**src/rtl/timer_scheduler.sv**
```systemverilog
// Shared 1-second time base with N_SLOTS one-shot countdown slots and expiry pulses.
// Optional feature macro: TIMER_SCHED_PAUSE_EN adds i_pause, which freezes the time base.
module timer_scheduler #(
    parameter int TIMER_WIDTH = 16,
    parameter int CLK_FREQ    = 100_000_000,
    parameter int N_SLOTS     = 4,
    localparam int SW         = (N_SLOTS > 1) ? $clog2(N_SLOTS) : 1
) (
    input  logic                   clk,
    input  logic                   rst,
    input  logic                   i_arm_valid,
    input  logic [SW-1:0]          i_arm_slot,
    input  logic [TIMER_WIDTH-1:0] i_arm_secs,
    output logic                   o_arm_ready,
    input  logic                   i_cancel_valid,
    input  logic [SW-1:0]          i_cancel_slot,
    output logic [N_SLOTS-1:0]     o_active,
    output logic [N_SLOTS-1:0]     o_expired,
    output logic                   o_tick,
    output logic [TIMER_WIDTH-1:0] o_current_time
`ifdef TIMER_SCHED_PAUSE_EN
    ,
    input  logic                   i_pause
`endif
);

    localparam int PW = $clog2(CLK_FREQ);
    localparam logic [PW-1:0] PRE_MAX = PW'(CLK_FREQ - 1);

    typedef enum logic {
        S_IDLE  = 1'b0,
        S_ARMED = 1'b1
    } slot_state_t;

    logic                   pause;
    logic                   tick_int;
    logic [PW-1:0]          prescaler_q, prescaler_d;
    logic [TIMER_WIDTH-1:0] time_q, time_d;
    logic                   tick_q;
    logic [N_SLOTS-1:0]     arm_sel, cancel_sel;
    logic [N_SLOTS-1:0]     arm_hit, cancel_hit;

`ifdef TIMER_SCHED_PAUSE_EN
    assign pause = i_pause;
`else
    assign pause = 1'b0;
`endif

    // Time base: the prescaler simply holds while paused, so release resumes mid-second.
    always_comb begin
        tick_int    = !pause && (prescaler_q == PRE_MAX);
        prescaler_d = prescaler_q;
        time_d      = time_q;
        if (!pause) begin
            prescaler_d = tick_int ? '0 : prescaler_q + PW'(1);
        end
        if (tick_int) begin
            time_d = time_q + TIMER_WIDTH'(1);
        end
    end

    always_ff @(posedge clk or posedge rst) begin
        if (rst) begin
            prescaler_q <= '0;
            time_q      <= '0;
            tick_q      <= 1'b0;
        end else begin
            prescaler_q <= prescaler_d;
            time_q      <= time_d;
            tick_q      <= tick_int;
        end
    end

    assign o_tick         = tick_q;
    assign o_current_time = time_q;

    // Slot decode; an out-of-range slot number matches no bit, so it is never ready
    // and its cancel reaches nobody.
    always_comb begin
        arm_sel    = '0;
        cancel_sel = '0;
        for (int k = 0; k < N_SLOTS; k++) begin
            arm_sel[k]    = (i_arm_slot == SW'(k));
            cancel_sel[k] = (i_cancel_slot == SW'(k));
        end
    end

    // Handshake: o_arm_ready depends only on the addressed slot being idle;
    // a transfer happens in any cycle where i_arm_valid and o_arm_ready are both high.
    assign o_arm_ready = |(arm_sel & ~o_active);
    assign arm_hit     = {N_SLOTS{i_arm_valid & o_arm_ready}} & arm_sel;
    assign cancel_hit  = {N_SLOTS{i_cancel_valid}} & cancel_sel;

    for (genvar k = 0; k < N_SLOTS; k++) begin : g_slot
        slot_state_t            state_q;
        logic [TIMER_WIDTH-1:0] remaining_q;
        logic                   expired_q;

        // Cancel beats a same-cycle expiry; an arm is only possible while idle.
        always_ff @(posedge clk or posedge rst) begin
            if (rst) begin
                state_q     <= S_IDLE;
                remaining_q <= '0;
                expired_q   <= 1'b0;
            end else begin
                expired_q <= 1'b0;
                case (state_q)
                    S_IDLE: begin
                        if (arm_hit[k]) begin
                            if (i_arm_secs != '0) begin
                                state_q     <= S_ARMED;
                                remaining_q <= i_arm_secs;
                            end else begin
                                expired_q <= 1'b1;
                            end
                        end
                    end
                    S_ARMED: begin
                        if (cancel_hit[k]) begin
                            state_q     <= S_IDLE;
                            remaining_q <= '0;
                        end else if (tick_int) begin
                            if (remaining_q == TIMER_WIDTH'(1)) begin
                                state_q     <= S_IDLE;
                                remaining_q <= '0;
                                expired_q   <= 1'b1;
                            end else begin
                                remaining_q <= remaining_q - TIMER_WIDTH'(1);
                            end
                        end
                    end
                    default: state_q <= S_IDLE;
                endcase
            end
        end

        // The active vector is the per-slot FSM state itself.
        assign o_active[k]  = (state_q == S_ARMED);
        assign o_expired[k] = expired_q;
    end

endmodule
```
**config.mk**
```make
export PLATFORM = ihp-sg13g2
export DESIGN_NAME = timer_scheduler
export DESIGN_NICKNAME = d
export VERILOG_FILES = /design/src/rtl/timer_scheduler.sv
export SDC_FILE = /design/constraint.sdc
export NUM_CORES = 1
export LEC_CHECK = 0
export BUFFER_PORTS_ARGS = -buffer_cell sg13g2_buf_2
export CORE_ASPECT_RATIO = 0.5
export CORE_UTILIZATION = 50
export CTS_CLUSTER_DIAMETER = 40
export DETAILED_ROUTE_END_ITERATION = 8
export GPL_TIMING_DRIVEN = 0
export PLACE_DENSITY_LB_ADDON = 0.2
export SLEW_MARGIN = 20
export SYNTH_ARGS = -nofsm -noshare
export SYNTH_HDL_FRONTEND = slang
export SYNTH_SLANG_ARGS = --single-unit
export TNS_END_PERCENT = 1
```
**constraint.sdc**
```tcl
create_clock -name clk -period 3.8 [get_ports clk]
set_input_delay 0.38 -clock clk [delete_from_list [all_inputs] [get_ports clk]]
set_output_delay 0.38 -clock clk [all_outputs]
set_load 0.05 [all_outputs]
```
=== Yosys cells after proc, flatten, opt, wreduce, memory -nomap -nowiden ===
Cells that the tools add are included.

* Word-level logic and storage cells: 125
* Memories kept: 0
* Bits in latches: 0
* Register bits after elaboration: 116
* Input port bits: 24
* RAM bits: 0
* Memory bits (read-only): 0

* $add $sub $neg: 6
* Magnitude comparators: 0
* Bitwise operators: 9
* Eq/ne operators: 23
* Div/mod/pow operators: 0
* $mul: 0
* Mux-type cells: 64
* Shifts and indexed selects: 0
* Reductions and logical operators: 8

{| class="wikitable"
|+ Operators with widths
! kind !! number
|-
| $mux 16 || 17
|-
| $pmux 16 s2 || 4
|-
| $eq 16x1->1 const B || 4
|-
| $sub 16x1->16 const B || 4
|-
| $mux 1 || 34
|-
| $add 27x1->27 const B || 1
|-
| $eq 27x27->1 const B || 1
|-
| $mux 27 || 1
|-
| $add 16x1->16 const B || 1
|-
| $ne 2x2->1 const B || 8
|-
| $pmux 1 s2 || 8
|-
| $reduce_bool 16->1 || 1
|-
| $and 4x4->4 || 3
|-
| $ne 3x2->1 const B || 4
|-
| $reduce_and 3->1 || 4
|-
| $eq 2x2->1 const B || 4
|-
| $eq 2x1->1 const B || 2
|-
| $logic_not 2->1 || 2
|-
| $not 1->1 || 4
|-
| $not 4->4 || 1
|-
| $reduce_or 4->1 || 1
|-
| $and 1x1->1 || 1
|}

=== Logic depth before layout (Yosys ltp) ===
Gate-level depths: netlist of run 1.

* Depth in word-level cells: 7
* Gate-level depth with buffers: 9
* Depth with buffers taken out: 6

=== Least setup slack after synthesis of run 1 ===
Ideal clock, no wire load.

* Path kind: input to register
* Start: input i_arm_secs[11]
* End: register g_slot[1].remaining_q[1]
* Arrival time: 1.365 ns
* Buffers on the path: 3
* Stages on the path: 8
* Path slack: 2.303 ns
* Setup time: 0.133 ns
* Cells stage by stage: buf_1 > nor4_1 > nand4_1 > buf_2 > a21oi_2 > a21o_1 > buf_2 > a221oi_1

* Cells in the longest elaborated chain, start to end: 3

{| class="wikitable"
|+ RTL lines
! what !! line !! RTL
|-
| start: declaration || 13 || <nowiki>input logic [TIMER_WIDTH-1:0] i_arm_secs,</nowiki>
|-
| $reduce_bool 16->1 || 110 || <nowiki>if (i_arm_secs != '0) begin</nowiki>
|-
| $ne 2x2->1 (no source line) || -- ||
|-
| $reduce_and 3->1 (no source line) || -- ||
|-
| end signal: assignment || 112 || <nowiki>remaining_q <= i_arm_secs;</nowiki>
|-
| end signal: assignment || 128 || <nowiki>remaining_q <= remaining_q - TIMER_WIDTH'(1);</nowiki>
|-
| end: declaration || 96 || <nowiki>logic [TIMER_WIDTH-1:0] remaining_q;</nowiki>
|}

No other way between the ends.
A chain may end at the register's enable or synchronous reset.

=== Final worst setup path of run 1 ===
* Start: register prescaler_q[5]
* End: register g_slot[3].remaining_q[6]

* Cells in the longest elaborated chain, start to end: 3

{| class="wikitable"
|+ RTL lines
! what !! line !! RTL
|-
| start: declaration || 37 || <nowiki>logic [PW-1:0] prescaler_q, prescaler_d;</nowiki>
|-
| start signal: assignment || 68 || <nowiki>prescaler_q <= prescaler_d;</nowiki>
|-
| $eq 27x27->1 || 51 || <nowiki>tick_int = !pause && (prescaler_q == PRE_MAX);</nowiki>
|-
| $ne 3x2->1 (no source line) || -- ||
|-
| $reduce_and 3->1 (no source line) || -- ||
|-
| end signal: assignment || 112 ||
|-
| end signal: assignment || 128 ||
|-
| end: declaration || 96 ||
|}

No other way between the ends.

==> results of run 1 <==
## final timing paths
kind | slack (ns) | start | to | depth (start not counted)
min in group asynchronous | 0.46 | rst | g_slot[2].remaining_q[5] | 3
hold reg to reg | 0.28 | o_current_time[15] | o_current_time[15] | 1
max in group asynchronous | 2.60 | rst | o_tick | 6
setup / recovery | 1.68 | prescaler_q[5] | g_slot[3].remaining_q[6] | 9
hold / removal | 0.23 | i_arm_slot[1] | g_slot[1].expired_q | 2
setup reg to reg | 1.68 | prescaler_q[5] | g_slot[3].remaining_q[6] | 9
## synth_stat cells, types with 5 or more instances
master / number / share of area
or4_1: 6 / 0.0063
a21oi_1: 33 / 0.022
or3_1: 18 / 0.017
inv_1: 53 / 0.021
or2_1: 9 / 0.0059
nand3_1: 42 / 0.028
a221oi_1: 53 / 0.056
buf_4: 5 / 0.0052
o21ai_1: 89 / 0.058
nor2_1: 63 / 0.033
nand2b_1: 9 / 0.0059
xnor2_1: 30 / 0.031
nor4_1: 25 / 0.020
and3_1: 15 / 0.014
and4_1: 11 / 0.012
nor2b_1: 18 / 0.012
a21o_1: 9 / 0.0083
nand2_1: 63 / 0.033
dfrbpq_1: 116 / 0.41
nor3_1: 38 / 0.025
and2_1: 38 / 0.025
nand3b_1: 7 / 0.0064
buf_1: 81 / 0.042
xor2_1: 9 / 0.0094
nand4_1: 34 / 0.027
buf_2: 26 / 0.017
a22oi_1: 32 / 0.025
## kinds of logic after synthesis
logic type | Yosys count
XOR/XNOR | 39
AND/OR/NAND/NOR | 405
multiplexers | 5
AO/OA/AOI/OAI | 220
buffers and inverters | 166
flip-flops | 116
## sequential cells by signal (all words and copies together), names as in the netlist
register / flops
o_current_time: 16
g_slot.remaining_q: 64
prescaler_q: 27
g_slot.state_q: 4
g_slot.expired_q: 4
o_tick: 1
## power breakdown
| group | switching [mW] | internal (mW) |
|---|---|---|
| Sequential | 0.146 | 2.05 |
| Clock | 0.527 | 1.26 |
| Combinational | 0.752 | 0.453 |
## final cells by class
cell class / instances / area [sq um]
plain buffers: 113 / 920
repair buffers: 103 / 807
multi-input cells: 669 / 6950
inverters: 53 / 288
flip-flops and latches: 116 / 5680
clock inverters: 12 / 65.3
clock buffers: 49 / 1500
fillers: 1390 / 10400
## metrics by stage
stage               instance area [sq um]  hold slack [ns]  power (mW)
floorplan                           13800            0.267        3.04
global placement                    14100            0.270        3.29
detailed placement                  14600            0.276        3.37
CTS                                 16200            0.241        5.15
global route                        16200            0.237        5.40
finish                              16200            0.227        5.19
## worst max-delay path, stage by stage (launching register included)
cell      delay (ns)
dfrbpq_1        0.24
nand4_1         0.31
nor4_2          0.22
and3_1          0.17
buf_2           0.09
buf_1           0.20
buf_2           0.16
buf_1           0.31
a21oi_1         0.14
or3_1           0.16
## metal layers
metal	up-vias	wire, um	GRT usage
Metal4	30	2730	0.00943
Metal2	3743	16200	0.261
Metal1	3818	-	-
Metal3	480	16200	0.184
Metal5	-	195	0
==> flow_summary.yaml, run 1 <==
floorplan:
  die_y_um: 153
  die_area_sq_mm: 0.0413
  die_x_um: 270
  core-area_sq_mm: 0.0266
  fp-row-count: 30
  nWellTaps: 0
  start_util: 0.520
  pin_count: 50
route:
  dr.pass1.iters: 5
  wl_per_cell_um: 31.7
  wl_um: 35400
  route.detailed.drc: 0
  drtIter0Drc: 900
  vias: 8071
  ant_nets: 0
  vias_per_cell: 7.24
timing:
  worstMarginPinSlew_ns: 0.591
  worst_slack_ns: 1.68
  setup_viol: 0
  relSlewSlack: 0.764
  rsz0062_at_grt: "no"
  period_share: 0.558
  min_period_ns: 2.12
  hold_viol: 0
  drv_fanout: 1
  setup_tns_ns: 0
  maxSlewViolCount: 0
  clock_skew_ns: 0.00785
  max_freq_mhz: 471
placement:
  port_buffers: 33
  place_inst: 1054
  place_ws_ns: 1.44
  gp_congestion: 0.495
  dp_hpwl_um: 25600
grt:
  grt_max_degree: 17
  grt_pass1_wl_um: 53600
  grt_usage: 0.112
  gr-total-overflow: 0
  grt_antenna_before_repair: 0
  grt_pass1_vias: 7619
synthesis:
  avgSynthCellArea_sq_um: 14.6
  ys_seq_area_frac: 0.411
  synth_compound_area_frac: 0.173
  syn_inst: 951
  synth_comb_area_leader: "simple AND/OR/NAND/NOR gates"
  ys_warn_count: 1
  synthFlopType: "dfrbpq_1"
  synth_simple_gate_area_frac: 0.280
  syn_area_sq_mm: 0.0138
  synthMuxAreaShare: 0.00800
  synth_seq_cells: 116
  synth_xor_area_frac: 0.0409
  synth_cell_types: 34
  synth_fp_nets: 975
run:
  max_cap_violations: 0
clock_network:
  cts_setup_buffers: 0
  clock_path_buffers: 3
  cts_hold_buf: 0
  htree_levels: 5
  cts_sinks: 116
  cts_buffers: 49
  ctsResizeCount: 0
  insertion_delay_ns: 0.37
  cts_tree: "built"
  cts_root_buf: "buf_8"
  cts.reportedPaths.clkPinSlew_ns: 0.03
finish:
  fin_util: 0.609
  area_growth_syn_to_layout_pct: 17.2
  drive_above_1_share: 0.114
  mostFrequentLayoutCells: "151 x buf_1, 116 x dfrbpq_1, 89 x o21ai_1"
  layoutNonFillerInstCount: 1115
  n_antenna_cell: 0
  final_common_cell: "buf_1"
  nets: 1129
critical_path:
  path_class: "reg -> reg"
  start_kind: "register"
  worstPathRequired_ns: 4.05
  cp.arrival_ns: 2.37
  end_kind: "register"
  cp_max_fo: 8
run_status:
  violations: "fanout limit"
  outcome: "finished with violations"
pwr:
  power_leakage_nw: 751
  cellPowerDensity_mw_per_mm2: 320
  vdd_drop_max_uv: 5380
hold_path:
  holdCritPathClass: "in -> reg"
No activity file was read; power rests on OpenSTA's default activity.
==> run 2: changes to the inputs <==
- ABC_AREA: default -> 1
- clock period: 3.8 -> 2 ns (I/O delays scaled with it)
==> run 2 against run 1 <==
Compared with the run above: the run still ends with fanout limit unresolved; critical path depth grew 4; sequential power is 97% higher; hold slack got worse by 0.11 ns; wire length is 26% lower; cell count down 12%; global-route usage is 1.4 points lower; fmax is 15% higher; critical endpoint is now g_slot[2].remaining_q[9]; highest routed layer unchanged.
==> flow_summary.yaml, run 2 <==
critical_path:
  worstPathRequired_ns: 2.24
  path_class: "reg -> reg"
  critPathMostFrequentCell: "nand2_1"
  slowest_delay_ns: 0.24
  start_kind: "register"
  worst-path-buf-inv: 4
  end_kind: "register"
  cpLargestDelayFamily: "simple AND/OR/NAND/NOR gates"
  cpMaxStageDelayCell: "dfrbpq_1"
  setup.reg_to_reg.worst_slack_ns: 0.15
  cp.arrival_ns: 2.09
  cp_max_fo: 8
  cp_cell_sequence: "nand2_1 > nor3_1 > nand2_1 > nor4_2 > nand2_2 > buf_4 > buf_2 > nand2_1 > nand2_2 > buf_4 > buf_2 > o21ai_1 > o21ai_1"
clock_network:
  cts_buffers: 49
  htree_levels: 5
  cts_tree: "built"
  cts_hold_buf: 0
  insertion_delay_ns: 0.37
  clock_path_buffers: 3
  cts_sinks: 116
  cts.reportedPaths.clkPinSlew_ns: 0.02
  cts_root_buf: "buf_8"
placement:
  dp_hpwl_um: 18500
  place_inst: 907
  port_buffers: 49
  gp_congestion: 0.464
synthesis:
  syn_inst: 812
  synth_compound_area_frac: 0.161
  avgSynthCellArea_sq_um: 14.5
  syn_area_sq_mm: 0.0118
  synth_seq_cells: 116
  synth_fp_nets: 836
  synth_cell_types: 30
  synth_top_area_frac: 0.482
  synth.most_common_cell: "dfrbpq_1"
  synth_simple_gate_area_frac: 0.234
  synthFlopType: "dfrbpq_1"
  synth_comb_area_leader: "simple AND/OR/NAND/NOR gates"
  ys_warn_count: 1
  synth_xor_area_frac: 0.0456
  ys_top_cells_by_area: "dfrbpq_1 48%, o21ai_1 7.9%, nor2_1 5.5%, nand2_1 5.4%, inv_1 4.4%"
  yosysTopAreaCell: "dfrbpq_1"
  synth_commonest_cells: "116 x dfrbpq_1, 102 x o21ai_1, 95 x inv_1"
  ys_seq_area_frac: 0.482
  synthMuxAreaShare: 0.00308
floorplan:
  die_x_um: 252
  pin_count: 50
  start_util: 0.514
  nWellTaps: 0
  die_y_um: 144
  fp-row-count: 28
  core-area_sq_mm: 0.0229
  die_area_sq_mm: 0.0362
route:
  drtIter0Drc: 571
  wl_per_cell_um: 26.7
  route.detailed.drc: 0
  ant_nets: 0
  vias_per_cell: 6.52
  dr.pass1.iters: 5
  wl_um: 26100
  vias: 6365
timing:
  max_freq_mhz: 541
  min_period_ns: 1.85
  maxSlewViolCount: 0
  drv_fanout: 1
  relSlewSlack: 0.847
  rsz0062_at_grt: "yes"
  hold_viol: 0
  setup_viol: 0
  period_share: 0.924
  clock_skew_ns: 0.00921
  worstMarginPinSlew_ns: 0.383
finish:
  final_common_cell: "dfrbpq_1"
  nets: 990
  regMostFlops: "g_slot.remaining_q"
  multi_input_area_sq_mm: 0.00525
  seqCellArea_sq_mm: 0.00568
  drive_above_1_share: 0.143
  largest_register_ff_count: 64
  n_antenna_cell: 0
  area_growth_syn_to_layout_pct: 20.8
  layoutNonFillerInstCount: 976
  mostFrequentLayoutCells: "116 x dfrbpq_1, 106 x inv_1, 102 x o21ai_1"
  num-fill-cells: 1182
run_status:
  violations: "fanout limit"
  outcome: "finished with violations"
grt:
  grt_pass1_vias: 6325
  grt_antenna_before_repair: 0
  gr-total-overflow: 0
  grt_max_degree: 17
  grt_pass1_wl_um: 41300
  grt_usage: 0.0976
pwr:
  vdd_drop_max_uv: 8350
  power_leakage_nw: 637
  cellPowerDensity_mw_per_mm2: 656
  finalPower_mw: 9.33
hold_path:
  holdCritPathClass: "in -> reg"
run:
  max_cap_violations: 0
[run 2: cell types whose count changed after synthesis, sizes merged, moves of 29 or more]
cell / change
buf: -74
a221oi: -49
inv: +45
and2: -34
nor2: +31
nand2: +29
[run 2: what timing repair did]
action,4_1_cts,5_1_grt
gates resized for setup,3,9
setup endpoints to repair,47,38
setup buffers,3,5
pin swaps,4,5
[run 2: per-stage QoR]
| step | TNS (ns) | util | setup slack, ns | hold WS (ns) | instance area, sq um |
|---|---|---|---|---|---|
| 2_1_floorplan | 0 | - | 0.442 | 0.260 | 11800 |
| 4_1_cts | 0 | 0.618 | 0.0391 | 0.109 | 14200 |
| 3_5_place_dp | -5.91 | 0.548 | -0.229 | 0.275 | 12600 |
| 3_3_place_gp | 0 | 0.534 | 0.0523 | 0.269 | 12200 |
| 5_1_grt | -0.00225 | 0.621 | -0.00225 | 0.109 | 14200 |
| 6_report | 0 | 0.621 | 0.153 | 0.119 | 14200 |
[run 2: kinds of logic after synthesis]
kind of cell	after synthesis
multiplexers	2
AND/OR/NAND/NOR	324
AO/OA/AOI/OAI	196
buffers and inverters	137
XOR/XNOR	37
flip-flops	116
[run 2: per-layer routing]
metal	routed length, um	track usage	vias to the layer above	part of all wire
Metal5	12	0	-	0.00046
Metal4	1570	0.00649	6	0.060
Metal3	11300	0.148	257	0.43
Metal2	13200	0.251	2935	0.51
Metal1	-	-	3167	-
[run 2: final cells by class]
class                           count  share of cell area
Buffer                             39              0.0232
Timing Repair Buffer              103              0.0599
Clock inverter                     12             0.00459
Inverter                           98              0.0380
Multi-Input combinational cell    559               0.369
Sequential cell                   116               0.399
Clock buffer                       49               0.106
[run 2: path summary, 6_finish.rpt]
path                               startpoint                        to  depth (start not counted)
min reg2reg                o_current_time[15]        o_current_time[15]                          1
max                           prescaler_q[15]  g_slot[2].remaining_q[9]                         13
max reg2reg                   prescaler_q[15]  g_slot[2].remaining_q[9]                         13
min in group asynchronous                 rst           prescaler_q[23]                          4
min                             i_arm_slot[0]         g_slot[2].state_q                          4
max in group asynchronous                 rst        o_current_time[10]                          6
[run 2: where the power goes]
| part | switching, mW | internal, mW |
|---|---|---|
| Sequential | 0.351 | 3.99 |
| Clock | 0.966 | 2.38 |
| Combinational | 1.03 | 0.607 |
| Total | 2.34 | 6.98 |
[run 2: tightest hold or removal path, cell delays in order]
cell and delay [ns]:
buf_2 0.07, nor2b_1 0.06, nand3_1 0.07, nand2_1 0.05
